`src/rtl/clock_gen.sv`:
```
`default_nettype none
// ============================================================================
// Module      : clock_gen
// Description : Master-clock divider bank plus speed-select switch cleaner.
//               Four independent dividers produce registered divided clocks
//               (MHz2, MHz1, KHz31, Hz250) with one-cycle period-start ticks.
//               The raw speed switches pass through a two-flop synchronizer
//               and, optionally, a millisecond-sampled debouncer.
// Ports       : clock      - master clock (50 MHz nominal)
//               n_reset    - asynchronous active-low reset
//               sw_in[1:0] - raw speed-select switches (asynchronous)
//               MHz2/MHz1/KHz31/Hz250         - divided clocks
//               tick2m/tick1m/tick31k/tick250 - period-start strobes
//               sw[1:0]    - cleaned speed select
//               sw_changed - one-cycle strobe when sw takes a new value
// Config      : define SW_DEBOUNCE_EN to insert the switch debouncer;
//               otherwise sw follows the synchronizer output directly.
// Revision    : 1.0 - initial release
// ============================================================================
module clock_gen #(
  parameter int DIV_2M   = 25,
  parameter int DIV_1M   = 50,
  parameter int DIV_31K  = 1600,
  parameter int DIV_250  = 200000,
  parameter int DB_TICK  = 50000,
  parameter int DB_COUNT = 8
) (
  input  logic       clock,
  input  logic       n_reset,
  input  logic [1:0] sw_in,
  output logic       MHz2,
  output logic       MHz1,
  output logic       KHz31,
  output logic       Hz250,
  output logic       tick2m,
  output logic       tick1m,
  output logic       tick31k,
  output logic       tick250,
  output logic [1:0] sw,
  output logic       sw_changed
);

  localparam int c_NDIV = 4;

  logic [c_NDIV-1:0] w_clk_out;
  logic [c_NDIV-1:0] w_tick_out;

  // --------------------------------------------------------------------------
  // Dividers: output goes high on the wrap DIV-1 -> 0 and low on the edge the
  // counter reaches DIV/2, so odd divisors spend the extra cycle low.
  // --------------------------------------------------------------------------
  genvar gi;
  generate
    for (gi = 0; gi < c_NDIV; gi++) begin : g_div
      localparam int c_DIV = (gi == 0) ? DIV_2M  :
                             (gi == 1) ? DIV_1M  :
                             (gi == 2) ? DIV_31K : DIV_250;
      localparam int c_W = (c_DIV > 1) ? $clog2(c_DIV) : 1;
      localparam logic [c_W-1:0] c_LAST    = c_W'(c_DIV - 1);
      localparam logic [c_W-1:0] c_HALF_M1 = c_W'(c_DIV / 2 - 1);
      localparam logic [c_W-1:0] c_ONE     = c_W'(1);

      logic [c_W-1:0] r_cnt;
      logic           r_clk;
      logic           r_tick;

      always_ff @(posedge clock or negedge n_reset) begin
        if (!n_reset) begin
          r_cnt  <= '0;
          r_clk  <= 1'b0;
          r_tick <= 1'b0;
        end else begin
          // Tick is loaded on the same edge that raises the clock output.
          r_tick <= (r_cnt == c_LAST);
          if (r_cnt == c_LAST) begin
            r_cnt <= '0;
            r_clk <= 1'b1;
          end else begin
            r_cnt <= r_cnt + c_ONE;
            if (r_cnt == c_HALF_M1) begin
              r_clk <= 1'b0;
            end
          end
        end
      end

      assign w_clk_out[gi]  = r_clk;
      assign w_tick_out[gi] = r_tick;
    end
  endgenerate

  assign MHz2    = w_clk_out[0];
  assign MHz1    = w_clk_out[1];
  assign KHz31   = w_clk_out[2];
  assign Hz250   = w_clk_out[3];
  assign tick2m  = w_tick_out[0];
  assign tick1m  = w_tick_out[1];
  assign tick31k = w_tick_out[2];
  assign tick250 = w_tick_out[3];

  // --------------------------------------------------------------------------
  // Switch synchronizer (r_sync2 is the synchronized sw_s)
  // --------------------------------------------------------------------------
  logic [1:0] r_sync1;
  logic [1:0] r_sync2;
  logic [1:0] r_sw_prev;
  logic [1:0] w_sw;

  always_ff @(posedge clock or negedge n_reset) begin
    if (!n_reset) begin
      r_sync1 <= 2'b00;
      r_sync2 <= 2'b00;
    end else begin
      r_sync1 <= sw_in;
      r_sync2 <= r_sync1;
    end
  end

`ifdef SW_DEBOUNCE_EN
  // --------------------------------------------------------------------------
  // Debouncer: sample sw_s every DB_TICK cycles. The stable counter holds
  // (times the candidate has been seen - 1), so sw loads the candidate on the
  // sample where that count reaches DB_COUNT-1. Saturation keeps reloading
  // the same value, which the change detector ignores.
  // --------------------------------------------------------------------------
  localparam int c_TW = (DB_TICK > 1) ? $clog2(DB_TICK) : 1;
  localparam int c_SW = $clog2(DB_COUNT) + 1;
  localparam logic [c_TW-1:0] c_TICK_LAST  = c_TW'(DB_TICK - 1);
  localparam logic [c_TW-1:0] c_TICK_ONE   = c_TW'(1);
  localparam logic [c_SW-1:0] c_STABLE_MAX = c_SW'(DB_COUNT - 1);
  localparam logic [c_SW-1:0] c_STABLE_ONE = c_SW'(1);

  logic [c_TW-1:0] r_db_cnt;
  logic [1:0]      r_cand;
  logic [c_SW-1:0] r_stable;
  logic [1:0]      r_sw_db;
  logic            w_sample;
  logic [1:0]      w_cand_nxt;
  logic [c_SW-1:0] w_stable_nxt;

  assign w_sample = (r_db_cnt == c_TICK_LAST);

  always_comb begin
    w_cand_nxt   = r_cand;
    w_stable_nxt = r_stable;
    if (r_sync2 != r_cand) begin
      w_cand_nxt   = r_sync2;
      w_stable_nxt = '0;
    end else if (r_stable != c_STABLE_MAX) begin
      w_stable_nxt = r_stable + c_STABLE_ONE;
    end
  end

  always_ff @(posedge clock or negedge n_reset) begin
    if (!n_reset) begin
      r_db_cnt <= '0;
      r_cand   <= 2'b00;
      r_stable <= '0;
      r_sw_db  <= 2'b00;
    end else begin
      r_db_cnt <= w_sample ? '0 : (r_db_cnt + c_TICK_ONE);
      if (w_sample) begin
        r_cand   <= w_cand_nxt;
        r_stable <= w_stable_nxt;
        if (w_stable_nxt == c_STABLE_MAX) begin
          r_sw_db <= w_cand_nxt;
        end
      end
    end
  end

  assign w_sw = r_sw_db;
`else
  // Without the debouncer the DB_* parameters have no effect.
  if (DB_TICK < 1 || DB_COUNT < 1) begin : g_db_unused
  end

  assign w_sw = r_sync2;
`endif

  // --------------------------------------------------------------------------
  // Change detector: compares against last cycle's value so an equal rewrite
  // never strobes.
  // --------------------------------------------------------------------------
  always_ff @(posedge clock or negedge n_reset) begin
    if (!n_reset) begin
      r_sw_prev <= 2'b00;
    end else begin
      r_sw_prev <= w_sw;
    end
  end

  assign sw         = w_sw;
  assign sw_changed = (w_sw != r_sw_prev);

endmodule
`default_nettype wire

```
`config.mk`:
```
export PLATFORM = ihp-sg13g2
export DESIGN_NAME = clock_gen
export DESIGN_NICKNAME = d
export VERILOG_FILES = /design/src/rtl/clock_gen.sv
export SDC_FILE = /design/constraint.sdc
export NUM_CORES = 1
export LEC_CHECK = 0
export BUFFER_PORTS_ARGS = -buffer_cell sg13g2_buf_2
export CORE_ASPECT_RATIO = 2
export CORE_MARGIN = 20
export CORE_UTILIZATION = 45
export DETAILED_ROUTE_END_ITERATION = 8
export PLACE_DENSITY = 0.61
export SETUP_SLACK_MARGIN = 0.5
export SYNTH_ARGS = -nofsm -noshare
export SYNTH_HDL_FRONTEND = slang
export SYNTH_SLANG_ARGS = --single-unit
```
`constraint.sdc`:
```
create_clock -name clock -period 2.7 [get_ports clock]
set_input_delay 0.405 -clock clock [delete_from_list [all_inputs] [get_ports clock]]
set_output_delay 0.405 -clock clock [all_outputs]
set_load 0.01 [all_outputs]
```
Yosys cells after proc, flatten, opt, wreduce, memory -nomap -nowiden
Index checks and enable logic that the tools add are counted.

Register bits after elaboration: 54. Output and inout bits: 11. Word-level logic and storage cells: 44.

$add $sub $neg: 4. Equal/unequal tests: 9. Multiplexer cells: 12. Reduce and logical (&&, ||, !) cells: 4.

Operators with widths (number): $add A18 B1 Y18 const B (1); $eq A18 B17 Y1 const B (1); $eq A18 B18 Y1 const B (1); $mux W18 (1); $add A11 B1 Y11 const B (1); $eq A11 B10 Y1 const B (1); $eq A11 B11 Y1 const B (1); $mux W11 (1); $mux W1 (8); $reduce_bool A2 Y1 (4); $add A6 B1 Y6 const B (1); $eq A6 B5 Y1 const B (1); $eq A6 B6 Y1 const B (1); $mux W6 (1); $add A5 B1 Y5 const B (1); $eq A5 B4 Y1 const B (1); $eq A5 B5 Y1 const B (1); $mux W5 (1); $ne A2 B2 Y1 (1).

Depth between registers and ports, before layout
Gate-level depths: netlist of run 1.

Word-level depth: 3. Depth in mapped cells: 5.

Worst setup path after synthesis of run 1
OpenSTA, ideal clock, no wires.

Kind: register to register. Start point: register g_div[3].r_cnt[0]. End point: register g_div[3].r_cnt[15]. Arrival time: 0.978 ns. Required time: 2.577 ns. Setup slack: 1.598 ns. Stages on the path, launching flop included: 5. Buffers on the path: 0. Cells stage by stage: dfrbpq_1 nand4_1 nor3_2 and4_1 xor2_1.

Cells in the longest elaborated chain, start to end: 2. Elaborated cells between the ends (all ways): 3. Those cells by class: 1 x add/sub; 1 x eq/ne; 1 x mux.

RTL lines: start: declaration (RTL line 63) `logic [c_W-1:0] r_cnt;`; start signal: assignment (RTL line 79) `r_cnt <= r_cnt + c_ONE;`; $add A18 B1 Y18 or $eq A18 B18 Y1 (tied branches) (RTL line 79, 75); $mux W18 (*) (RTL line 75) `if (r_cnt == c_LAST) begin`.

Every way passes the cells marked *; elsewhere a longest branch is shown, timed or not. A chain may end at the register's enable or synchronous reset.

Worst setup path after layout of run 1
Same ends and word-level chain as after synthesis.

==> run metrics, run 1 <==
prevailing post-synth register cell=dfrbpq_1; hpwl dp=4497 um; routed len/inst=23.94 um; Worst slew margin=85.01%; Netlist cell types=25; top cells by count, synth=dfrbpq_1 (54), xnor2_1 (23), nor2_1 (18); Cell Rows=35; setup violators final=0; drt drc=0; # Max-Cap Violations=0; Metal2 GRT Util=14.72%; GR peak layer=Metal2; Startpoint Class=flop; Slew @ Worst Pin=0.3758 ns; Tmin final=1.251 ns; htree depth=3; cell with the most instances after synthesis=dfrbpq_1; Syn. warnings=1; largest net degree at the start of global routing=9; Metal4 Usage GRT=0.02538%; CTS root buf=buf_4; status=finished clean; Peak VDD IR=4.924 mV; Fill cells=523; CP Class=reg -> reg; post-cts gate resize count=0; die area=19430 um^2; Cell Area, Synth=4295 um^2; CP max FO=6; pwr dens=295.3 nW/um^2; Routability Congestion=0.4867; Die X-Extent=109.1 um; CP arrival=1.36 ns; unrepaired setup endpoints after global routing=no; Leak Pwr=296.3 nW; # nets final=253; Placed Area=4473 um^2; Area growth syn-to-layout=7.436%; register bit total from synthesis=54; Num CTS Buffers=9; total grt overflow=0; register area=2645 um^2; worst hold path type=reg -> reg; cell type with the largest total area after synthesis=dfrbpq_1; Yosys top cell area share=61.60%; Clock Latency Late Sink=0.23 ns; Max Slew Vio Count=0; Multi-input gate area=1584 um^2; vias in the first global route=1525; Synth Instances=217; DR pass1 iterations=4; core footprint=9081 um^2; Routed WL=5960 um; Top Ports=15; Critical Path End Type=flop; global-route wire length before repair=9907 um; endpoints failing hold=0; worst path required time=2.80 ns; max-fanout violation count=0; via-per-instance ratio=6.281; setup TNS=0 ns; DRT antenna net count=0; Metal3 Use GR=5.365%; Final period util=46.34%; Hold Buf Count CTS=0; CTS clock-pin slew for the worst setup and hold paths=0.05 ns; total track usage=4.680%; port bufs=14; CTS max path bufs=2; layout cell share with drive strength beyond 1=10.44%; Iter 0 DRT Violations=77; routed vias=1564; Avg Inst Size Synth=19.79 um^2; chip height=178.2 um; Seq/Total Area, Yosys=61.60%; # Taps=0; top post-synthesis cells by area=dfrbpq_1 (62%), xnor2_1 (7.8%), nand4_1 (3.3%), nand3_1 (3.2%), nor2_1 (3.0%); Setup Fix Bufs, Post-CTS=0; top achievable clock speed=0.7992 GHz; Fin Clk Skew=0.004158 ns; initial antenna violation count=0; Initial Util=47.29%; TritonCTS clock tree=done; Mapped Nets=221; CTS sink cnt=54; Post-Layout Inst Area=4614 um^2; ant diodes=0
[path summary, 6_finish.rpt]
| check | start | end | slack (ns) | depth (start not counted) |
|---|---|---|---|---|
| worst max-delay path | g_div[3].r_cnt[0] | g_div[3].r_cnt[15] | 1.45 | 4 |
| worst min-delay path | r_sync1[0] | sw[0] | 0.20 | 0 |
| worst max register to register | g_div[3].r_cnt[0] | g_div[3].r_cnt[15] | 1.45 | 4 |
| worst min register to register | r_sync1[0] | sw[0] | 0.20 | 0 |
| max in group asynchronous | n_reset | tick31k | 1.78 | 3 |
| min in group asynchronous | n_reset | g_div[2].r_cnt[9] | 0.40 | 1 |
[cell type report]
class	instances	share of cell area [%]
clock buffer	9	2.831
inverter	8	0.9438
multi-input combinational	152	34.33
clock inverter	2	0.2359
timing repair buffer	24	4.326
sequential	54	57.33
[layer usage]
layer / up-vias / routed length (um)
Metal5: - / 0
Metal4: 0 / 41
Metal3: 8 / 2002
Metal2: 695 / 3916
Metal1: 861 / -
[per-stage QoR]
stage               hold WS [ns]  utilization, %  setup slack, ns  power (mW)  cells
floorplan                 0.1836               -            1.598       1.078    217
global placement          0.1845           49.25            1.533       1.093    238
detailed placement        0.1865           49.25            1.473       1.094    238
CTS                       0.1993           50.81            1.461       1.375    249
global route              0.2034           50.81            1.342       1.404    249
finish                    0.1982           50.81            1.449       1.362    249
[registers in the layout (all words and copies together) (netlist names)]
signal and count:
g_div.r_cnt 40, r_sw_prev 2, r_sync1 2, sw 2, Hz250 1, KHz31 1, MHz1 1, MHz2 1
tick1m 1, tick250 1, tick2m 1, tick31k 1
[critical path, cell delays in order, from the launching register on]
cell	delay, ns
dfrbpq_1	0.24
nand4_1	0.36
nor3_2	0.22
and4_1	0.21
xor2_1	0.10
[logic make-up after synthesis]
family | share of synthesized area [%]
AO/OA/AOI/OAI | 4.520
XOR/XNOR | 9.801
buffers and inverters | 1.521
flip-flops | 61.60
multiplexers | 0.4225
AND/OR/NAND/NOR | 22.14
[cell usage in the layout, fill, tap and decap left out, types with 2 or more instances in the layout]
cell type  count
dfrbpq_1      54
xnor2_1       23
nor2_1        18
nand2_1       17
nand3_1       15
buf_2         14
nand4_1       13
inv_1         10
a21oi_1       10
buf_1         10
buf_4          9
nor3_1         8
nand2b_1       7
o21ai_1        7
xor2_1         6
nor2b_1        5
and2_1         5
and4_1         4
nor4_1         4
nor3_2         2
a21o_1         2
[power breakdown]
part | internal (mW) | switching (mW) | total, mW
sequential | 1.06 | 0.00116 | 1.06
combinational | 0.00520 | 0.0124 | 0.0176
clock | 0.125 | 0.157 | 0.283
No activity file was read; power rests on OpenSTA's default activity.
==> run 2: changes to the inputs <==
==> constraint.sdc (replaced) <==
create_clock -name clock -period 1.2 [get_ports clock]
set_input_delay 0.18 -clock clock [delete_from_list [all_inputs] [get_ports clock]]
set_output_delay 0.18 -clock clock [all_outputs]
set_load 0.01 [all_outputs]
==> run metrics, run 2 (synthesized netlist as in run 1, its figures left out) <==
Post-Layout Inst Area=5550 um^2 (+20%); layout cell share with drive strength beyond 1=35.29% (+25 points); Tmin final=0.9936 ns (-0.2576 ns); pwr dens=570.6 nW/um^2 (+93%); commonest non-fill, non-tap cells in the layout=buf_1 (57), dfrbpq_2 (36), buf_2 (27), xnor2_1 (23), dfrbpq_1 (18); top achievable clock speed=1.006 GHz (+26%); total grt overflow=0 (unchanged); FF-to-FF Start=g_div[3].r_cnt[3]; Top Ports=15 (unchanged); Fin Clk Skew=0.006608 ns (+0.002450 ns); hold slack=0.1820 ns (-0.01622 ns); placed cells=244 (+2.5%); via-per-instance ratio=5.935 (-5.5%); DRT antenna net count=0 (unchanged); Fill cells=465 (-11%); worst setup path start=g_div[3].r_cnt[3]; register share of total power=75.9% (-2.1 points); Clock Latency Late Sink=0.24 ns (about the same); Max Slew Vio Count=0 (unchanged); routed len/inst=22.76 um (-4.9%); unrepaired setup endpoints after global routing=yes; Iter 0 DRT Violations=66 (-14%); core footprint=9081 um^2 (unchanged); # Taps=0 (unchanged); reg-to-reg setup timing slack=0.21 ns (-1.24 ns); vias in the first global route=1827 (+20%); Routed WL=7351 um (+23%); Area growth syn-to-layout=29.24%; chip height=178.2 um (unchanged); Slew @ Worst Pin=0.2203 ns (-0.1555 ns); Initial Util=47.29% (unchanged); CTS clock-pin slew for the worst setup and hold paths=0.05 ns (about the same); status=finished clean; Final Worst Setup Slack=0.2064 ns (-1.242 ns); CP Class=reg -> reg; routed vias=1917 (+23%); Sw Share=13.20% (+0.64 points); DR pass1 iterations=4 (unchanged); hpwl dp=4552 um (+1.2%); setup violators final=0 (unchanged); worst hold path type=in -> async; pre-CTS worst setup slack=0.1633 ns (-1.310 ns); sw power=0.4179 mW (+140%); Peak VDD IR=6.540 mV (+33%); Comb power frac=1.7% (+0.4 points); Placed Area=4563 um^2 (+2.0%); TritonCTS clock tree=done; Clock Power Share=22.5% (+1.7 points); global-route wire length before repair=11220 um (+13%); P_int=2.749 mW (+130%); htree depth=3 (unchanged); setup TNS=0 ns (unchanged); endpoints failing hold=0 (unchanged); Non-Filler Instances=323 (+30%); Cell Rows=35 (unchanged); total track usage=5.393% (+0.71 points); max-fanout violation count=0 (unchanged); drt drc=0 (unchanged); worst path required time=1.33 ns (-1.47 ns); Routability Congestion=0.4801 (-1.4%); Total Power=3.167 mW (+130%); # nets final=322 (+27%); largest net degree at the start of global routing=9 (unchanged); CTS root buf=buf_4; CP max FO=3 (-3); die area=19430 um^2 (unchanged); CP arrival=1.12 ns (-0.24 ns); FF-to-FF path depth=5 (+1); Leak Pwr=257.0 nW (-13%); Critical Path End Type=flop; # Max-Cap Violations=0 (unchanged); commonest non-fill, non-tap cell in the layout=buf_1; Num CTS Buffers=9 (unchanged); largest register by flop count=g_div.r_cnt; Die X-Extent=109.1 um (unchanged); initial antenna violation count=0 (unchanged); Reg2Reg Capture Point=Hz250; Startpoint Class=flop; CTS sink cnt=54 (unchanged); ant diodes=0 (unchanged); fin util=61.12% (+10 points); max FFs per register=40 (unchanged); Final period util=82.80% (+36 points); Worst slew margin=91.22% (+6.2 points); CTS max path bufs=2 (unchanged); CP endpoint=Hz250; port bufs=14 (unchanged)
==> run 2: cell count changes in the layout (fill, tap and decap cells not counted), moves of 7 or more <==
cell	change
buf_1	+47
dfrbpq_2	+36
buf_8	+9
dfrbpq_1	-36
buf_2	+13
nor2_2	+7
nor2_1	-7
==> run 2: cell type report <==
type	instances	area, um^2	area share, %
clock buffers	14	166.9	3.008
clock inverters	2	10.89	0.1961
inverters	8	43.55	0.7846
multi-input cells	152	1707	30.76
flip-flops and latches	54	2711	48.84
repair buffers	93	910.8	16.41
==> run 2: worst min path at each step <==
stage | from | endpoint | slack [ns] | cells past startpoint
floorplan | r_sync1[0] | sw[0] | 0.18 | 0
global placement | r_sync1[1] | sw[1] | 0.18 | 0
detailed placement | r_sync1[0] | sw[0] | 0.18 | 0
CTS | sw_in[1] | r_sync1[1] | 0.02 | 1
global route | n_reset | g_div[1].r_cnt[3] | 0.16 | 1
finish | n_reset | g_div[1].r_cnt[3] | 0.18 | 1
==> run 2: power groups by stage <==
stage | Combinational [mW] | Clock (mW) | Sequential, mW
floorplan | 0.00450 | 0 | 2.43
global placement | 0.0451 | 0 | 2.42
detailed placement | 0.0457 | 0 | 2.42
CTS | 0.0498 | 0.736 | 2.40
global route | 0.0597 | 0.812 | 2.40
finish | 0.0532 | 0.712 | 2.40
==> run 2: worst max-delay path, stage by stage (launching register included) <==
cell      delay [ns]
dfrbpq_2        0.21
and4_1          0.17
nand3_1         0.14
nor3_2          0.15
buf_2           0.13
a21o_1          0.08
==> run 2: layer usage <==
metal,global-route usage (%),routed length (um),part of all wire [%]
Metal2,16.83,4740,64
Metal3,6.299,2371,32
Metal4,0,238,3.2
Metal5,0,0,0
==> run 2: what timing repair did <==
| action | in CTS | in global routing |
|---|---|---|
| hold buffers | 0 | 2 |
| endpoints found under the setup margin | 40 | 49 |
| pin swaps | 23 | 27 |
| resized for setup | 35 | 36 |
| endpoints found under the hold margin | 0 | 2 |
| setup buffers | 48 | 13 |
==> run 3: changes to the inputs <==
==> constraint.sdc (replaced) <==
create_clock -name clock -period 1 [get_ports clock]
set_input_delay 0.15 -clock clock [delete_from_list [all_inputs] [get_ports clock]]
set_output_delay 0.15 -clock clock [all_outputs]
set_load 0.01 [all_outputs]
==> run metrics, run 3 (synthesized netlist as in run 1, its figures left out) <==
Cell Rows=35 (unchanged); Critical Path End Type=flop; Total Power=3.805 mW (+20%); Max Slew Vio Count=0 (unchanged); total track usage=5.505% (+0.11 points); commonest non-fill, non-tap cell in the layout=buf_1; endpoints failing hold=0 (unchanged); Die X-Extent=109.1 um (unchanged); Initial Util=47.29% (unchanged); Tmin final=0.9588 ns (-0.03477 ns); layout cell share with drive strength beyond 1=38.30% (+3.0 points); die area=19430 um^2 (unchanged); routed len/inst=22.81 um (+0.23%); DRT antenna net count=0 (unchanged); unrepaired setup endpoints after global routing=yes; Fin Clk Skew=0.006292 ns (-0.0003166 ns); CP max-delay cell=dfrbpq_2; CP Class=reg -> reg; ant diodes=0 (unchanged); Worst slew margin=91.01% (-0.20 points); hpwl dp=4825 um (+6.0%); total grt overflow=0 (unchanged); slowest stage delay, CP=0.21 ns (about the same); pre-CTS worst setup slack=0.02746 ns (-0.1358 ns); via-per-instance ratio=5.967 (+0.53%); setup TNS=0 ns (unchanged); vias in the first global route=1813 (-0.77%); CTS clock-pin slew for the worst setup and hold paths=0.05 ns (about the same); Iter 0 DRT Violations=144 (+120%); Slew @ Worst Pin=0.2253 ns (+0.005096 ns); largest net degree at the start of global routing=9 (unchanged); global-route wire length before repair=11660 um (+3.9%); Metal4 WL=509 um (+110%); Routed WL=7505 um (+2.1%); Final Worst Setup Slack=0.04119 ns (-0.1652 ns); # Taps=0 (unchanged); hold slack=0.1456 ns (-0.03647 ns); worst path required time=1.13 ns (-0.20 ns); Routability Congestion=0.4952 (+3.1%); Final period util=95.88% (+13 points); largest register by flop count=g_div.r_cnt; Buf+Inv Stages, Crit Path=1 (unchanged); max FFs per register=40 (unchanged); fin util=63.14% (+2.0 points); CP arrival=1.08 ns (-0.04 ns); CTS root buf=buf_4; CTS sink cnt=54 (unchanged); worst path cell trace=and4_1, nand3_1, nor3_2, buf_8, a21o_1; Metal3 Wirelength=2490 um (+5.0%); DR pass1 iterations=4 (unchanged); htree depth=3 (unchanged); Leak Pwr=248.4 nW (-3.3%); chip height=178.2 um (unchanged); setup violators final=0 (unchanged); CTS max path bufs=2 (unchanged); Startpoint Class=flop; critical path's top delay family=simple AND/OR/NAND/NOR gates; port bufs=14 (unchanged); CP max FO=7 (+4); # Max-Cap Violations=0 (unchanged); Area growth syn-to-layout=33.50%; drt drc=0 (unchanged); initial antenna violation count=0 (unchanged); routed vias=1963 (+2.4%); TritonCTS clock tree=done; top achievable clock speed=1.043 GHz (+3.6%); worst hold path type=in -> async; Top Ports=15 (unchanged); max-fanout violation count=0 (unchanged); Clock Latency Late Sink=0.24 ns (about the same); # nets final=329 (+2.2%); status=finished clean; core footprint=9081 um^2 (unchanged); commonest non-fill, non-tap cells in the layout=buf_1 (54), dfrbpq_2 (34), buf_2 (29), xnor2_1 (23), dfrbpq_1 (20); Num CTS Buffers=9 (unchanged); wl on Metal2=4505 um (-5.0%); Peak VDD IR=15.71 mV (+140%); pwr dens=663.6 nW/um^2 (+16%)
[run 3: metal layers]
layer / up-vias / global-route usage, % / share of wire (%)
Metal1: 1019 / - / -
Metal2: 879 / 16.47 / 60
Metal3: 65 / 6.354 / 33
Metal4: 0 / 0.8122 / 6.8
Metal5: - / 0 / 0
[run 3: metrics by stage]
stage | cell area, um^2 | cells
after floorplan | 4414 | 217
after global placement | 4672 | 251
after detailed placement | 4672 | 251
after CTS | 5400 | 311
after global routing | 5734 | 329
final | 5734 | 329
[run 3: area by class of cell]
cell class                      count  area [um^2]
Clock inverter                      2        10.89
Timing Repair Buffer              100         1080
Inverter                            8        48.99
Sequential cell                    54         2707
Fill cell                         459         3348
Multi-Input combinational cell    152         1727
Clock buffer                       13        159.7
[run 3: final timing paths]
check                                  startpoint  depth (start not counted)  slack, ns                end
worst max-delay path            g_div[3].r_cnt[3]                          5       0.04              Hz250
worst min-delay path                      n_reset                          1       0.15  g_div[2].r_cnt[1]
worst max register to register  g_div[3].r_cnt[3]                          5       0.04              Hz250
worst min register to register         r_sync1[0]                          0       0.19              sw[0]
max in group asynchronous                 n_reset                          2       0.56  g_div[1].r_cnt[4]
min in group clock                     r_sync1[0]                          0       0.19              sw[0]
[run 3: power by group]
part	internal [mW]	total, mW	switching (mW)
sequential	2.88	2.88	0.00349
combinational	0.0388	0.0780	0.0392
clock	0.383	0.844	0.461
[run 3: worst reg2reg max path, stage delays in order, from the launching register on]
cell and delay, ns:
dfrbpq_2 0.21, and4_1 0.18, nand3_1 0.14, nor3_2 0.15, buf_8 0.11, a21o_1 0.07
[run 3: what timing repair did]
action	4_1_cts	5_1_grt
endpoints found under the setup margin	56	57
resized for setup	42	37
setup buffers	43	18
pin swaps	33	27
hold endpoints to repair	2	0
hold buffers	2	0
